===== src/rtl/lottery_round_scheduler.sv =====
// ----------------------------------------------------------------------------
// lottery_round_scheduler
//
// Shares a single lottery game engine between NUM_PLAYERS consoles. Each
// console presents a full ticket of DIGITS BCD digits and raises req. A
// round-robin arbiter picks one requester, latches its ticket, and plays it
// on the engine:
//   clear pulse -> DIGITS insert pulses -> finish pulse -> wait -> result.
// The engine result (or a rejection for a non-BCD digit) is returned to the
// granted console with a one-cycle done strobe.
//
// Ports
//   clk          rising-edge clock
//   reset        synchronous, active-high reset; aborts a round in flight
//   req          per-console request (level)
//   ticket       flattened tickets; console p owns slice p, digit k of a
//                slice sits at bits [4k+3:4k]
//   grant        one-hot owner of the current round, 0 when idle
//   busy         a round is in progress
//   done         one-cycle result strobe to the granted console
//   done_win     win flag, valid with done
//   done_premio  prize code, valid with done
//   done_err     ticket rejected (digit > 9), valid with done
//   eng_reset    engine clear strobe
//   eng_insert   engine digit strobe
//   eng_num      engine digit value (0 when eng_insert is low)
//   eng_finish   engine finish strobe
//   eng_win      engine win result
//   eng_premio   engine prize result
// All outputs come straight from flops.
// ----------------------------------------------------------------------------
module lottery_round_scheduler #(
    parameter int NUM_PLAYERS = 4,
    parameter int DIGITS      = 5,
    parameter int RESULT_WAIT = 2
) (
    input  logic                            clk,
    input  logic                            reset,
    input  logic [NUM_PLAYERS-1:0]          req,
    input  logic [NUM_PLAYERS*4*DIGITS-1:0] ticket,
    output logic [NUM_PLAYERS-1:0]          grant,
    output logic                            busy,
    output logic                            done,
    output logic                            done_win,
    output logic [1:0]                      done_premio,
    output logic                            done_err,
    output logic                            eng_reset,
    output logic                            eng_insert,
    output logic [3:0]                      eng_num,
    output logic                            eng_finish,
    input  logic                            eng_win,
    input  logic [1:0]                      eng_premio
);

    localparam int TW = 4 * DIGITS;
    localparam int PW = (NUM_PLAYERS > 1) ? $clog2(NUM_PLAYERS) : 1;
    localparam int KW = (DIGITS > 1) ? $clog2(DIGITS) : 1;
    localparam int WW = $clog2(RESULT_WAIT + 1);
    localparam logic [NUM_PLAYERS-1:0] GRANT_ONE = NUM_PLAYERS'(1);

    typedef enum logic [2:0] {
        IDLE,
        CLR,
        SEND,
        FIN,
        WAIT,
        REPORT
    } state_t;

    state_t                   state_q, state_d;
    logic [PW-1:0]            rr_ptr_q, rr_ptr_d;
    logic [PW-1:0]            sel_q, sel_d;
    logic [TW-1:0]            ticket_buf_q, ticket_buf_d;
    logic [KW-1:0]            k_q, k_d;
    logic [WW-1:0]            wait_q, wait_d;
    logic [NUM_PLAYERS-1:0]   grant_q, grant_d;
    logic                     busy_q, busy_d;
    logic                     done_q, done_d;
    logic                     done_win_q, done_win_d;
    logic [1:0]               done_premio_q, done_premio_d;
    logic                     done_err_q, done_err_d;
    logic                     eng_reset_q, eng_reset_d;
    logic                     eng_insert_q, eng_insert_d;
    logic [3:0]               eng_num_q, eng_num_d;
    logic                     eng_finish_q, eng_finish_d;

    // Per-console ticket slices and per-digit views of the latched ticket.
    logic [TW-1:0]  ticket_slice [NUM_PLAYERS];
    logic [3:0]     buf_digit    [DIGITS];
    logic [DIGITS-1:0] digit_bad;
    logic [TW-1:0]  sel_ticket;
    logic           ticket_bad;

    genvar gi;
    generate
        for (gi = 0; gi < NUM_PLAYERS; gi++) begin : g_slice
            assign ticket_slice[gi] = ticket[gi*TW +: TW];
        end
        for (gi = 0; gi < DIGITS; gi++) begin : g_digit
            assign buf_digit[gi] = ticket_buf_q[4*gi +: 4];
            assign digit_bad[gi] = (sel_ticket[4*gi +: 4] > 4'd9);
        end
    endgenerate

    // Round-robin search: first asserted req at or above rr_ptr, wrapping.
    logic [PW-1:0] pick;
    logic          pick_found;
    logic [PW:0]   cand;

    always_comb begin : rr_pick
        pick       = '0;
        pick_found = 1'b0;
        cand       = '0;
        for (int i = 0; i < NUM_PLAYERS; i++) begin
            cand = {1'b0, rr_ptr_q} + (PW+1)'(i);
            if (cand >= (PW+1)'(NUM_PLAYERS)) begin
                cand = cand - (PW+1)'(NUM_PLAYERS);
            end
            if (!pick_found && req[cand[PW-1:0]]) begin
                pick       = cand[PW-1:0];
                pick_found = 1'b1;
            end
        end
    end

    assign sel_ticket = ticket_slice[pick];
    assign ticket_bad = |digit_bad;

    logic [KW-1:0] k_inc;
    assign k_inc = k_q + KW'(1);

    always_comb begin : next_state
        state_d       = state_q;
        rr_ptr_d      = rr_ptr_q;
        sel_d         = sel_q;
        ticket_buf_d  = ticket_buf_q;
        k_d           = k_q;
        wait_d        = wait_q;
        grant_d       = grant_q;
        done_d        = 1'b0;
        done_win_d    = 1'b0;
        done_premio_d = 2'b00;
        done_err_d    = 1'b0;
        eng_reset_d   = 1'b0;
        eng_insert_d  = 1'b0;
        eng_num_d     = 4'd0;
        eng_finish_d  = 1'b0;

        // Outputs are computed one cycle ahead so that each strobe lines up
        // with the state it belongs to once registered.
        case (state_q)
            IDLE: begin
                if (pick_found) begin
                    sel_d        = pick;
                    ticket_buf_d = sel_ticket;
                    grant_d      = GRANT_ONE << pick;
                    if (ticket_bad) begin
                        // Rejected tickets never touch the engine.
                        state_d    = REPORT;
                        done_d     = 1'b1;
                        done_err_d = 1'b1;
                    end else begin
                        state_d     = CLR;
                        eng_reset_d = 1'b1;
                    end
                end
            end
            CLR: begin
                state_d      = SEND;
                k_d          = '0;
                eng_insert_d = 1'b1;
                eng_num_d    = buf_digit[0];
            end
            SEND: begin
                // k_q is the digit currently on eng_num.
                if (k_q == KW'(DIGITS - 1)) begin
                    state_d      = FIN;
                    eng_finish_d = 1'b1;
                end else begin
                    k_d          = k_inc;
                    eng_insert_d = 1'b1;
                    eng_num_d    = buf_digit[k_inc];
                end
            end
            FIN: begin
                state_d = WAIT;
                wait_d  = WW'(RESULT_WAIT);
            end
            WAIT: begin
                wait_d = wait_q - WW'(1);
                if (wait_q == WW'(1)) begin
                    state_d       = REPORT;
                    done_d        = 1'b1;
                    done_win_d    = eng_win;
                    done_premio_d = eng_premio;
                end
            end
            REPORT: begin
                state_d  = IDLE;
                grant_d  = '0;
                rr_ptr_d = (sel_q == PW'(NUM_PLAYERS - 1)) ? '0 : sel_q + PW'(1);
            end
            default: begin
                state_d = IDLE;
                grant_d = '0;
            end
        endcase

        busy_d = (state_d != IDLE);
    end

    always_ff @(posedge clk) begin
        if (reset) begin
            state_q       <= IDLE;
            rr_ptr_q      <= '0;
            sel_q         <= '0;
            ticket_buf_q  <= '0;
            k_q           <= '0;
            wait_q        <= '0;
            grant_q       <= '0;
            busy_q        <= 1'b0;
            done_q        <= 1'b0;
            done_win_q    <= 1'b0;
            done_premio_q <= 2'b00;
            done_err_q    <= 1'b0;
            eng_reset_q   <= 1'b0;
            eng_insert_q  <= 1'b0;
            eng_num_q     <= 4'd0;
            eng_finish_q  <= 1'b0;
        end else begin
            state_q       <= state_d;
            rr_ptr_q      <= rr_ptr_d;
            sel_q         <= sel_d;
            ticket_buf_q  <= ticket_buf_d;
            k_q           <= k_d;
            wait_q        <= wait_d;
            grant_q       <= grant_d;
            busy_q        <= busy_d;
            done_q        <= done_d;
            done_win_q    <= done_win_d;
            done_premio_q <= done_premio_d;
            done_err_q    <= done_err_d;
            eng_reset_q   <= eng_reset_d;
            eng_insert_q  <= eng_insert_d;
            eng_num_q     <= eng_num_d;
            eng_finish_q  <= eng_finish_d;
        end
    end

    assign grant       = grant_q;
    assign busy        = busy_q;
    assign done        = done_q;
    assign done_win    = done_win_q;
    assign done_premio = done_premio_q;
    assign done_err    = done_err_q;
    assign eng_reset   = eng_reset_q;
    assign eng_insert  = eng_insert_q;
    assign eng_num     = eng_num_q;
    assign eng_finish  = eng_finish_q;

endmodule


===== config.mk =====
export PLATFORM = asap7
export DESIGN_NAME = lottery_round_scheduler
export DESIGN_NICKNAME = d
export VERILOG_FILES = /design/src/rtl/lottery_round_scheduler.sv
export SDC_FILE = /design/constraint.sdc
export NUM_CORES = 1
export LEC_CHECK = 0
export BUFFER_PORTS_ARGS = -buffer_cell BUFx2_ASAP7_75t_R
export CAP_MARGIN = 20
export CELL_PAD_IN_SITES_DETAIL_PLACEMENT = 1
export CELL_PAD_IN_SITES_GLOBAL_PLACEMENT = 1
export CORE_UTILIZATION = 34
export CORNER = TC
export CTS_BUF_LIST = BUFx4_ASAP7_75t_R BUFx8_ASAP7_75t_R
export DETAILED_ROUTE_END_ITERATION = 12
export GPL_TIMING_DRIVEN = 0
export PLACE_DENSITY_LB_ADDON = 0.1
export SETUP_SLACK_MARGIN = 20.0
export SLEW_MARGIN = 20
export SYNTH_ARGS = -nofsm -noshare
export SYNTH_HDL_FRONTEND = slang
export SYNTH_SLANG_ARGS = --single-unit

===== constraint.sdc =====
# times in ps, capacitances in fF
create_clock -name clk -period 410 [get_ports clk]
set_clock_uncertainty 10 [all_clocks]
set_input_delay 20.5 -clock clk [delete_from_list [all_inputs] [get_ports clk]]
set_output_delay 20.5 -clock clk [all_outputs]
set_load 2 [all_outputs]

======== Word-level counts from Yosys, hierarchy flattened ========
Cells that the tools add are included.
storage, ports and cells
  register bits after elaboration ......... 49
  output and inout bits ................... 17
  word-level logic and storage cells ...... 126
  input bits .............................. 89
cells by class
  eq/ne operators ......................... 10
  reduce and logical (&&, ||, !) cells .... 19
  add/subtract/negate cells ............... 10
  $lt $le $gt $ge ......................... 15
  bitwise logic cells ..................... 8
  shift operators ......................... 1
  mux-type cells .......................... 47
operators with widths
  operator                                                               count
  20-bit binary-select mux with 2-bit select                             1
  20-bit two-way mux                                                     2
  4-bit greater-than comparator (second input constant)                  5
  2-bit two-way mux                                                      9
  4-bit two-way mux                                                      4
  4-bit one-hot mux with 2 select lines                                  2
  3-bit two-way mux                                                      5
  3-bit one-hot mux with 5 select lines                                  1
  1-bit two-way mux                                                      14
  4-bit binary-select mux with 3-bit select                              1
  3-bit >= comparator (second input constant)                            4
  2-bit by 3-bit < comparator with 1-bit output (second input constant)  4
  2-bit by 1-bit subtractor with 2-bit output (second input constant)    5
  3-bit == test (second input constant)                                  3
  1-bit binary-select mux with 2-bit select                              4
  2-bit by 2-bit adder with 3-bit output (second input constant)         2
  3-bit by 2-bit == test with 1-bit output (second input constant)       2
  1-bit inverter                                                         6
  3-bit one-hot mux with 2 select lines                                  1
  2-bit AND reduction                                                    3
  3-bit OR reduction                                                     2
  5-bit OR reduction                                                     1
  4-bit >= comparator (second input constant)                            1
  2-bit inequality test (second input constant)                          2
  other kinds (19)                                                       26

======== Logic depth before layout (Yosys ltp) ========
Gate-level depths: netlist (run 1).
  depth after elaboration ................. 24
  depth in mapped cells ................... 9
  depth with buffers taken out ............ 7

======== Worst setup path after synthesis (run 1) ========
Ideal clock, no wire load.
  path type ............................... register to register
  start point ............................. register rr_ptr_q[1]
  end point ............................... register done_err_q, in the netlist done_err
  required time ........................... 379.9 ps
  path buffers ............................ 1
  clock period less this slack ............ 377.3 ps
  stages on the path, launching flop included .. 9
  library setup time ...................... 20.1 ps
  setup slack ............................. 32.7 ps
  arrival ................................. 347.2 ps
  cells stage by stage .................... DFFHQNx1 > AND3x1 > AOI221x1 > NAND3x2 > BUFx6f > AO211x2 > AO22x2 > AO32x2 > OA211x2
between the ends
  word-level cells in the longest chain between the ends .. 22
  elaborated cells between the ends (all ways) .. 49
  classes of those cells .................. add/sub: 7; order compare: 9; mux: 25; bitwise: 1; reduce/logical: 7
RTL lines
  item                                                                             RTL line  RTL
  from (decl)                                                                      71        logic [PW-1:0] rr_ptr_q, rr_ptr_d;
  from (signal assigned)                                                           232       rr_ptr_q <= rr_ptr_d;
  branches (longest 21 deep; another with 2-bit by 1-bit adder with 3-bit output)  n/a
  1-bit two-way mux (*)                                                            153       if (pick_found) begin
  to (signal assigned)                                                             242       done_err_q <= done_err_d;
  to (decl)                                                                        81        logic done_err_q, done_err_d;
Mark *: on every way between the ends. The select of a mux whose other input is x is not followed.
A chain may end at the register's enable or synchronous reset.

======== Final worst setup path (run 1) ========
Same ends and word-level chain as after synthesis.

==> flow_metrics.py, run 1 <==
metrics = {
    "status": {
        "status": "complete, no violations",
    },
    "timing": {
        "fin_crit_sh": 0.933,
        "layout_min_cycle_time_ps": 383,
        "worst_pin_slew_ps": 84.3,
        "hold_viol": 0,
        "rsz0062_at_grt": "no",
        "setup_viol": 0,
        "drv_slew": 0,
        "maxSlewHeadroom": 0.737,
        "max_freq_mhz": 2610,
    },
    "logic_synthesis": {
        "seq_area_frac_synth": 0.290,
        "synth_comb_area_leader": "compound AO/OA/AOI/OAI gates",
        "synth_top_area_frac": 0.290,
        "synth_top_cell_by_area": "DFFHQNx1",
        "ys_top_cells_by_area": "DFFHQNx1 (29%), AO211x2 (11%), AND2x2 (7.1%)",
        "yosys_register_bits": 49,
        "syn_area_um2": 49.3,
        "synth_fp_nets": 476,
        "synthAdderAreaFrac": 0,
        "syn_area_per_cell_um2": 0.127,
        "synth_compound_area_frac": 0.374,
        "synth_xor_area_frac": 0.00325,
        "ys_types": 34,
        "ys.warnings.count": 1,
        "synth-simple-area-share": 0.243,
        "synth_cells": 387,
    },
    "layout": {
        "layout_commonest_cell": "BUFx2",
        "final_cell_mix": "BUFx2 (134), INVx1 (48), DFFHQNx1 (48), AND2x2 (40), AO21x1 (38)",
        "diodes": 0,
        "nets": 601,
        "stdcell_area_um2": 61.5,
        "fillers": 965,
        "drive_gt1_frac": 0.550,
        "area_delta_synth_final_pct": 24.6,
    },
    "route": {
        "post-route-drc-count": 0,
        "dr.first_iter.drc_count": 78,
        "num_vias": 3997,
        "viasPerCell": 6.65,
        "drt-m2-wl_um": 496,
        "avgRoutedWirePerCell_um": 2.10,
        "ant_nets": 0,
        "m3_length_um": 607,
        "top_layer": "M5",
        "routed_wl_um": 1270,
        "m4_length_um": 96,
        "firstDrtPassIters": 2,
    },
    "global_route": {
        "grt_pass1_wl_um": 1970,
        "grt_max_degree": 17,
        "grt-ovfl-total": 0,
        "grt_pass1_vias": 4112,
        "grt_use_total": 0.0788,
    },
    "floorplanning": {
        "die_area_um2": 197,
        "io_pins": 106,
        "dieWidth_um": 14.0,
        "num_rows": 44,
        "core_um2": 142,
        "start_util": 0.346,
        "dieHeight_um": 14.0,
    },
    "placed_design": {
        "io_buffers": 104,
        "placed_cell_area_um2": 59.5,
        "hpwlAfterDp_um": 1040,
        "gp_congestion": 0.538,
    },
    "critical_path": {
        "required_ps": 460,
        "worstSetupEndpointType": "flip-flop",
        "critPathMaxStageDelay_ps": 81,
        "path_class": "flip-flop to flip-flop",
        "cpMaxStageDelayCell": "DFFHQNx2",
        "worst_setup_path_start_kind": "flip-flop",
        "worstPathArrival_ps": 432,
        "crit_fanout": 10,
        "path_cells": "AND2x2, AO21x1, AO221x2, BUFx2, AO211x2, AO22x1, AO222x2, OA211x2",
    },
    "clocking": {
        "cts_sinks": 49,
        "cts_buffers": 5,
        "clk_latency_ps": 61,
        "cts_tree": "done",
        "cts.htree.levels": 2,
        "clkTransAtPathRegs_ps": 29,
        "cts_buffer_depth": 2,
        "root_buffer": "BUFx4",
    },
    "power_and_ir_drop": {
        "p_comb_frac": 0.542,
        "fin_total_pwr_uw": 753,
        "intPower_uw": 468,
        "powerDensity_nw_per_um2": 12300,
        "clockPowerShare": 0.101,
        "p_sw_uw": 285,
        "peakVddDrop_uv": 2640,
        "seq_power_share": 0.357,
        "p_sw_frac": 0.379,
        "p_leak_nw": 51.9,
    },
    "job": {
        "max_cap_violations": 0,
    },
    "worst_hold_path": {
        "hp-class": "input port to flip-flop",
    },
}
-- metal layers --
metal / track usage / vias to the layer above
M7: 0 / -
M3: 0.162 / 171
M6: 0 / 0
M5: 0.0321 / 0
M1: - / 1650
M2: 0.160 / 2120
M4: 0.0289 / 56
-- layout make-up --
cell class / instances / area [µm²] / share of cell area
Inverter: 48 / 2.10 / 0.0342
Clock buffer: 5 / 0.510 / 0.00830
Sequential cell: 49 / 14.3 / 0.233
Tap cell: 88 / 2.57 / 0.0418
Multi-Input combinational cell: 261 / 30.6 / 0.498
Timing Repair Buffer: 118 / 8.76 / 0.143
Clock inverter: 3 / 0.262 / 0.00427
Buffer: 29 / 2.38 / 0.0387
-- cells by family after synthesis --
kind of cell           count (synthesis)
AO/OA/AOI/OAI                        133
flip-flops                            49
AND/OR/NAND/NOR                      127
buffers and inverters                 77
XOR/XNOR                               1
-- synth_stat cells --
cell type,number
AO32x1,6
AOI221x1,2
AO22x1,4
OR4x2,1
NAND2x1,23
INVx1,48
AND3x1,8
BUFx3,8
AO222x2,6
AO32x2,1
XOR2x2,1
AND2x2,40
AO221x2,1
OA21x2,8
DFFHQNx1,49
NAND3x2,1
AND2x4,1
OA31x2,6
BUFx2,19
OAI21x1,3
OA211x2,29
AOI21x1,3
OR2x2,2
AO21x1,38
AND4x1,22
AOI211x1,1
OR4x1,5
NOR2x1,11
OR3x1,8
NOR3x1,1
BUFx6f,2
AO22x2,1
AO211x2,24
AND4x2,4
-- what timing repair did --
item	CTS	global route
resized for setup	0	1
pin swaps	1	0
endpoints found under the hold margin	9	1
setup buffers	3	0
endpoints found under the setup margin	4	3
hold buffers	10	1
-- stage by stage --
| step | std cells | setup TNS, ps | utilization | setup slack [ps] | hold WS (ps) |
|---|---|---|---|---|---|
| after CTS | 600 | 0 | 0.431 | 24.7 | 0.125 |
| after global placement | 579 | -21.0 | 0.418 | -7.33 | 34.4 |
| after global routing | 601 | 0 | 0.432 | 20.1 | 0.0128 |
| after floorplan | 387 | 0 | - | 32.7 | 17.5 |
| final | 601 | 0 | 0.432 | 27.4 | 1.63 |
| after detailed placement | 579 | -29.2 | 0.418 | -10.1 | 34.7 |
-- power groups by stage --
stage	Sequential, mW	Clock, mW	Combinational, mW
6_report	0.269	0.0763	0.408
5_1_grt	0.272	0.0817	0.429
4_1_cts	0.269	0.0774	0.410
3_5_place_dp	0.276	0	0.405
3_3_place_gp	0.276	0	0.401
2_1_floorplan	0.271	0	0.336
-- state kept, by name, indices dropped and copies added (netlist names), 2 cells and up --
register / count
done_premio: 2
eng_num: 4
grant: 4
k_q: 3
rr_ptr_q: 2
sel_q: 2
state_q: 3
ticket_buf_q: 20
wait_q: 2
-- worst max-delay path: cells and delay by family (launching register included) --
kind / cells / cell delay [ps]
buffers and inverters: 1 / 38
and+or+nand+nor: 1 / 31
DFF: 1 / 81
AOI/OAI and AO/OA: 6 / 217
-- final timing paths --
| path | start | end | slack, ps | cells past startpoint |
|---|---|---|---|---|
| setup / recovery | rr_ptr_q[1] | done_err | 27 | 8 |
| hold / removal | eng_win | done_win | 2 | 4 |
| setup reg to reg | rr_ptr_q[1] | done_err | 27 | 8 |
| hold reg to reg | sel_q[1] | sel_q[1] | 53 | 1 |
No activity file was read; power rests on OpenSTA's default activity.
==> run 2: changes to the inputs <==
==> constraint.sdc (replaced) <==
# times in ps, capacitances in fF
create_clock -name clk -period 310 [get_ports clk]
set_clock_uncertainty 10 [all_clocks]
set_input_delay 15.5 -clock clk [delete_from_list [all_inputs] [get_ports clk]]
set_output_delay 15.5 -clock clk [all_outputs]
set_load 5 [all_outputs]
==> run 2 against run 1 <==
  * First-iteration DRC count is 15% lower
  * Total power is 36% higher
  * Clock-buffer cell count stayed put
  * Final cell count rose by 2.2%
  * Critical path depth rose by 1
  * Sequential share of layout area decreased by 0.79 points
  * Hold slack gained 0.87 ps
  * The flow now finishes with violations (negative setup slack)
  * Non-clock buffer count rose by 15
  * Register-to-register slack worse by 81 ps
  * Routed wire length shrank 0.32%
  * Fmax grew 5.1%
  * Largest cell class unchanged
  * Sequential power is 32% higher
==> flow_metrics.py, run 2 (same netlist as run 1, synthesis figures left out) <==
metrics = {
    "floorplanning": {
        "num_rows": 44,
        "die_area_um2": 197,
        "dieWidth_um": 14.0,
        "start_util": 0.346,
        "core_um2": 142,
        "dieHeight_um": 14.0,
        "io_pins": 106,
    },
    "layout": {
        "fin_cells": 614,
        "diodes": 0,
        "area_delta_synth_final_pct": 29.1,
        "drive_gt1_frac": 0.568,
        "final_util": 0.447,
        "nets": 616,
        "largest_register_ffs": 20,
        "final_cell_mix": "BUFx2 (130), INVx1 (48), DFFHQNx1 (47), AO21x1 (38), AND2x2 (33)",
        "fillers": 946,
        "layout_commonest_cell": "BUFx2",
        "regMostFlops": "ticket_buf_q",
    },
    "route": {
        "m4_length_um": 108,
        "avgRoutedWirePerCell_um": 2.05,
        "post-route-drc-count": 0,
        "dr.first_iter.drc_count": 66,
        "firstDrtPassIters": 4,
        "num_vias": 3975,
        "m3_length_um": 591,
        "viasPerCell": 6.47,
        "routed_wl_um": 1260,
        "drt-m2-wl_um": 501,
        "ant_nets": 0,
    },
    "power_and_ir_drop": {
        "seq_power_share": 0.347,
        "peakVddDrop_uv": 3630,
        "p_leak_nw": 56.0,
        "powerDensity_nw_per_um2": 16100,
        "intPower_uw": 641,
        "fin_total_pwr_mw": 1.03,
        "p_comb_frac": 0.569,
        "clockPowerShare": 0.084,
        "p_sw_uw": 385,
        "p_sw_frac": 0.375,
    },
    "timing": {
        "drv_slew": 0,
        "fin_crit_sh": 1.17,
        "max_freq_mhz": 2750,
        "rsz0062_at_grt": "yes",
        "holdWs_ps": 2.50,
        "hold_viol": 0,
        "maxSlewHeadroom": 0.796,
        "layout_setup_ws_ps": -53.9,
        "worst_pin_slew_ps": 65.2,
        "setup_viol": 24,
        "layout_min_cycle_time_ps": 364,
    },
    "critical_path": {
        "required_ps": 355,
        "worstPathArrival_ps": 409,
        "crit_fanout": 10,
        "path_cells": "BUFx3, AOI221x1, BUFx3, NAND3x2, BUFx6f, AO211x2, AO22x1, AO222x2, OA211x2",
        "worstSetupEndpointType": "flip-flop",
        "cpMaxStageDelayCell": "DFFHQNx2",
        "worst_setup_path_start_kind": "flip-flop",
        "cp.buffers_inverters": 3,
        "critPathMaxStageDelay_ps": 78,
        "worst_path_most_repeated_cell": "BUFx3",
        "path_class": "flip-flop to flip-flop",
        "critPathTopFamily": "compound AO/OA/AOI/OAI gates",
    },
    "global_route": {
        "grt_max_degree": 14,
        "grt_use_total": 0.0795,
        "grt_pass1_vias": 4046,
        "grt-ovfl-total": 0,
        "grt_pass1_wl_um": 2000,
    },
    "clocking": {
        "clkTransAtPathRegs_ps": 26,
        "clk_latency_ps": 57,
        "cts_tree": "done",
        "cts_buffer_depth": 2,
        "root_buffer": "BUFx4",
        "cts_sinks": 49,
        "cts_buffers": 5,
        "cts.htree.levels": 2,
    },
    "placed_design": {
        "io_buffers": 104,
        "placed_cells": 579,
        "gp_congestion": 0.537,
        "hpwlAfterDp_um": 1040,
        "place_ws_ps": -103,
    },
    "worst_hold_path": {
        "hp-class": "input port to flip-flop",
    },
    "status": {
        "status": "finished with violations",
        "failed_checks": "negative setup slack",
    },
    "job": {
        "max_cap_violations": 0,
    },
}
==> run 2: cell count changes in the layout (fill, tap and decap cells not counted), moves of 4 or more <==
cell / previous run / this run
BUFx3: 9 / 18
BUFx2: 134 / 130
AND2x2: 40 / 33
BUFx6f: 4 / 8
BUFx4f: 0 / 5
AND2x4: 1 / 8
==> run 2: metal layers <==
layer  part of all wire  GRT usage  vias to the layer above
M6                    0          0                        0
M4                0.086     0.0360                       43
M7                    0          0                        -
M1                    -          -                     1678
M3                 0.47      0.159                      174
M2                 0.40      0.163                     2080
M5                0.048     0.0296                        0
==> run 2: worst register-to-register path: stages (launching register included) <==
cell and delay, ps:
DFFHQNx2 78, BUFx3 29, AOI221x1 24, BUFx3 28
NAND3x2 18, BUFx6f 28, AO211x2 27, AO22x1 26
AO222x2 54, OA211x2 39
==> run 2: final timing paths <==
kind,from,endpoint,slack [ps],cells past startpoint
max,rr_ptr_q[1],done_err,-54,9
min,ticket[44],ticket_buf_q[4],3,3
max reg2reg,rr_ptr_q[1],done_err,-54,9
min reg2reg,sel_q[1],sel_q[1],55,1
==> run 2: through the flow <==
| step | TNS (ps) | area (µm²) |
|---|---|---|
| after floorplan | -553 | 49.7 |
| after global placement | -1474 | 59.9 |
| after detailed placement | -1524 | 59.9 |
| after CTS | -344 | 63.1 |
| after global routing | -645 | 63.7 |
| final | -427 | 63.7 |
==> run 2: cell type report <==
cell class                 instances  area, µm²  area share
inverter                          48       2.10      0.0330
clock buffer                       5      0.510     0.00801
multi-input combinational        261       31.1       0.488
tap                               88       2.57      0.0403
timing repair buffer             133       10.1       0.159
clock inverter                     1     0.0583    0.000916
buffer                            29       2.96      0.0465
sequential                        49       14.3       0.225
==> run 2: power by group through the flow <==
| stage | clock network [mW] | logic [mW] | registers [mW] |
|---|---|---|---|
| 2_1_floorplan | 0 | 0.462 | 0.358 |
| 3_3_place_gp | 0 | 0.549 | 0.365 |
| 3_5_place_dp | 0 | 0.552 | 0.365 |
| 4_1_cts | 0.0880 | 0.580 | 0.356 |
| 5_1_grt | 0.0936 | 0.617 | 0.360 |
| 6_report | 0.0863 | 0.584 | 0.355 |
==> run 2: timing repair <==
action,in CTS,in global routing
hold buffers,11,2
setup endpoints to repair,33,32
hold endpoints to repair,9,2
gates resized for setup,19,5
setup buffers,13,3
pin swaps,5,3
gates cloned,0,0
==> run 3: changes to the inputs <==
--- a/config.mk
+++ b/config.mk
@@ -11,10 +11,10 @@
 export CELL_PAD_IN_SITES_GLOBAL_PLACEMENT = 1
 export CORE_UTILIZATION = 34
 export CORNER = TC
-export CTS_BUF_LIST = BUFx4_ASAP7_75t_R BUFx8_ASAP7_75t_R
 export DETAILED_ROUTE_END_ITERATION = 12
 export GPL_TIMING_DRIVEN = 0
 export PLACE_DENSITY_LB_ADDON = 0.1
+export REMOVE_ABC_BUFFERS = 1
 export SETUP_SLACK_MARGIN = 20.0
 export SLEW_MARGIN = 20
 export SYNTH_ARGS = -nofsm -noshare
==> run 3 against run 2 <==
  * Hold slack gained 0.94 ps
  * The flow still finishes with violations (negative setup slack)
  * Design area grew 1.6%
  * Setup slack lost 11 ps
  * Die area is the same
  * Clock power grew 31%
  * Fmax shrank 2.8%
==> flow_metrics.py, run 3 (same netlist as run 1, synthesis figures left out) <==
metrics = {
    "timing": {
        "hold_viol": 0,
        "layout_setup_ws_ps": -64.4,
        "maxSlewHeadroom": 0.348,
        "setup_viol": 24,
        "fin_crit_sh": 1.21,
        "drv_slew": 0,
        "layout_min_cycle_time_ps": 374,
        "holdWs_ps": 3.44,
        "max_freq_mhz": 2670,
        "rsz0062_at_grt": "yes",
        "worst_pin_slew_ps": 209,
    },
    "critical_path": {
        "worstSetupEndpointType": "flip-flop",
        "critPathTopFamily": "compound AO/OA/AOI/OAI gates",
        "r2r-start": "rr_ptr_q[1]",
        "critPathMaxStageDelay_ps": 75,
        "worst_setup_path_start_kind": "flip-flop",
        "cp.buffers_inverters": 3,
        "path_class": "flip-flop to flip-flop",
        "path_cells": "AND3x1, AOI221x1, BUFx6f, BUFx6f, NAND3x2, BUFx6f, AO211x2, OA31x2, AO222x2, OA31x2",
        "cp-startpoint": "rr_ptr_q[1]",
        "worst_path_most_repeated_cell": "BUFx6f",
        "crit_fanout": 8,
        "cpMaxStageDelayCell": "DFFHQNx2",
        "worstPathArrival_ps": 413,
        "required_ps": 348,
    },
    "placed_design": {
        "placed_cell_area_um2": 58.2,
        "gp_congestion": 0.517,
        "hpwlAfterDp_um": 918,
        "io_buffers": 105,
    },
    "layout": {
        "regMostFlops": "ticket_buf_q",
        "largest_register_ffs": 20,
        "final_util": 0.455,
        "area_delta_synth_final_pct": 31.2,
        "diodes": 0,
        "drive_gt1_frac": 0.582,
        "stdcell_area_um2": 64.7,
        "final_cell_mix": "BUFx2 (121), INVx1 (48), DFFHQNx1 (43), AND2x2 (37), AO21x1 (37)",
        "nets": 614,
        "layout_commonest_cell": "BUFx2",
    },
    "route": {
        "m4_length_um": 116,
        "firstDrtPassIters": 3,
        "dr.first_iter.drc_count": 80,
        "routed_wl_um": 1300,
        "ant_nets": 0,
        "drt-m2-wl_um": 499,
        "avgRoutedWirePerCell_um": 2.12,
        "m3_length_um": 624,
        "post-route-drc-count": 0,
        "top_layer": "M5",
        "num_vias": 4109,
        "viasPerCell": 6.69,
    },
    "floorplanning": {
        "die_area_um2": 197,
        "num_rows": 44,
        "dieHeight_um": 14.0,
        "dieWidth_um": 14.0,
        "io_pins": 106,
        "core_um2": 142,
        "start_util": 0.346,
    },
    "clocking": {
        "cts.htree.levels": 2,
        "clkTransAtPathRegs_ps": 31,
        "cts_sinks": 49,
        "cts_buffer_depth": 2,
        "root_buffer": "BUFx4",
        "cts_buffers": 5,
        "cts_tree": "done",
        "clk_latency_ps": 60,
    },
    "power_and_ir_drop": {
        "p_sw_uw": 396,
        "clockPowerShare": 0.105,
        "intPower_uw": 675,
        "p_leak_nw": 57.4,
        "powerDensity_nw_per_um2": 16500,
        "seq_power_share": 0.340,
        "p_comb_frac": 0.555,
        "p_sw_frac": 0.370,
        "peakVddDrop_uv": 3920,
    },
    "global_route": {
        "grt-ovfl-total": 0,
        "grt_pass1_wl_um": 2030,
        "grt_max_degree": 36,
        "grt_pass1_vias": 4172,
        "grt_use_total": 0.0804,
    },
    "worst_hold_path": {
        "min-delay-start": "ticket[68]",
        "hp-class": "input port to flip-flop",
    },
    "job": {
        "max_cap_violations": 0,
    },
    "status": {
        "failed_checks": "negative setup slack",
        "status": "finished with violations",
    },
}
## run 3: cell types whose count changed in the layout (fill, tap and decap cells not counted), sizes merged
cell and delta:
AO221 +2, NAND3 +1, INV +1, BUF -5
OR4 +1
## run 3: area by class of cell
| class | instances | area, µm² |
|---|---|---|
| well taps | 88 | 2.57 |
| inverters | 48 | 2.10 |
| fillers | 954 | 77.7 |
| clock buffers | 6 | 0.714 |
| multi-input cells | 265 | 31.6 |
| repair buffers | 156 | 13.1 |
| flip-flops and latches | 49 | 14.4 |
| clock inverters | 2 | 0.204 |
## run 3: worst register-to-register path, stage delays in order, from the launching register on
cell	delay (ps)
DFFHQNx2	75
AND3x1	32
AOI221x1	17
BUFx6f	29
BUFx6f	22
NAND3x2	19
BUFx6f	28
AO211x2	29
OA31x2	29
AO222x2	37
OA31x2	36
## run 3: final timing paths
| kind | end | slack [ps] | cells after the start |
|---|---|---|---|
| max | done | -64 | 10 |
| min | ticket_buf_q[8] | 3 | 3 |
| max reg2reg | done | -64 | 10 |
| min reg2reg | sel_q[1] | 52 | 1 |
## run 3: metrics by stage
stage          setup slack, ps  setup TNS, ps  total power [mW]  std cells
2_1_floorplan             -192          -4059             0.793        358
3_5_place_dp              -175          -3526             0.909        559
3_3_place_gp              -261          -6063             0.885        551
5_1_grt                  -72.0           -825              1.12        614
4_1_cts                  -59.4           -493              1.07        604
6_report                 -64.4           -644              1.07        614
## run 3: power groups by stage
stage,combinational (mW),sequential [mW],clock [mW]
global route,0.627,0.370,0.120
global placement,0.509,0.375,0
CTS,0.584,0.367,0.115
finish,0.595,0.364,0.113
detailed placement,0.534,0.375,0
floorplan,0.426,0.367,0
## run 3: layer usage
| metal | vias up | GRT usage |
|---|---|---|
| M7 | - | 0 |
| M6 | 0 | 0 |
| M5 | 0 | 0.0262 |
| M4 | 53 | 0.0346 |
| M3 | 191 | 0.165 |
| M2 | 2176 | 0.165 |
| M1 | 1689 | - |
## run 3: repair_timing
action	in CTS	in global routing
pin swaps	15	8
endpoints found under the setup margin	34	34
cloned	4	1
hold endpoints to repair	14	0
setup buffers	17	9
resized for setup	30	6
hold buffers	16	0
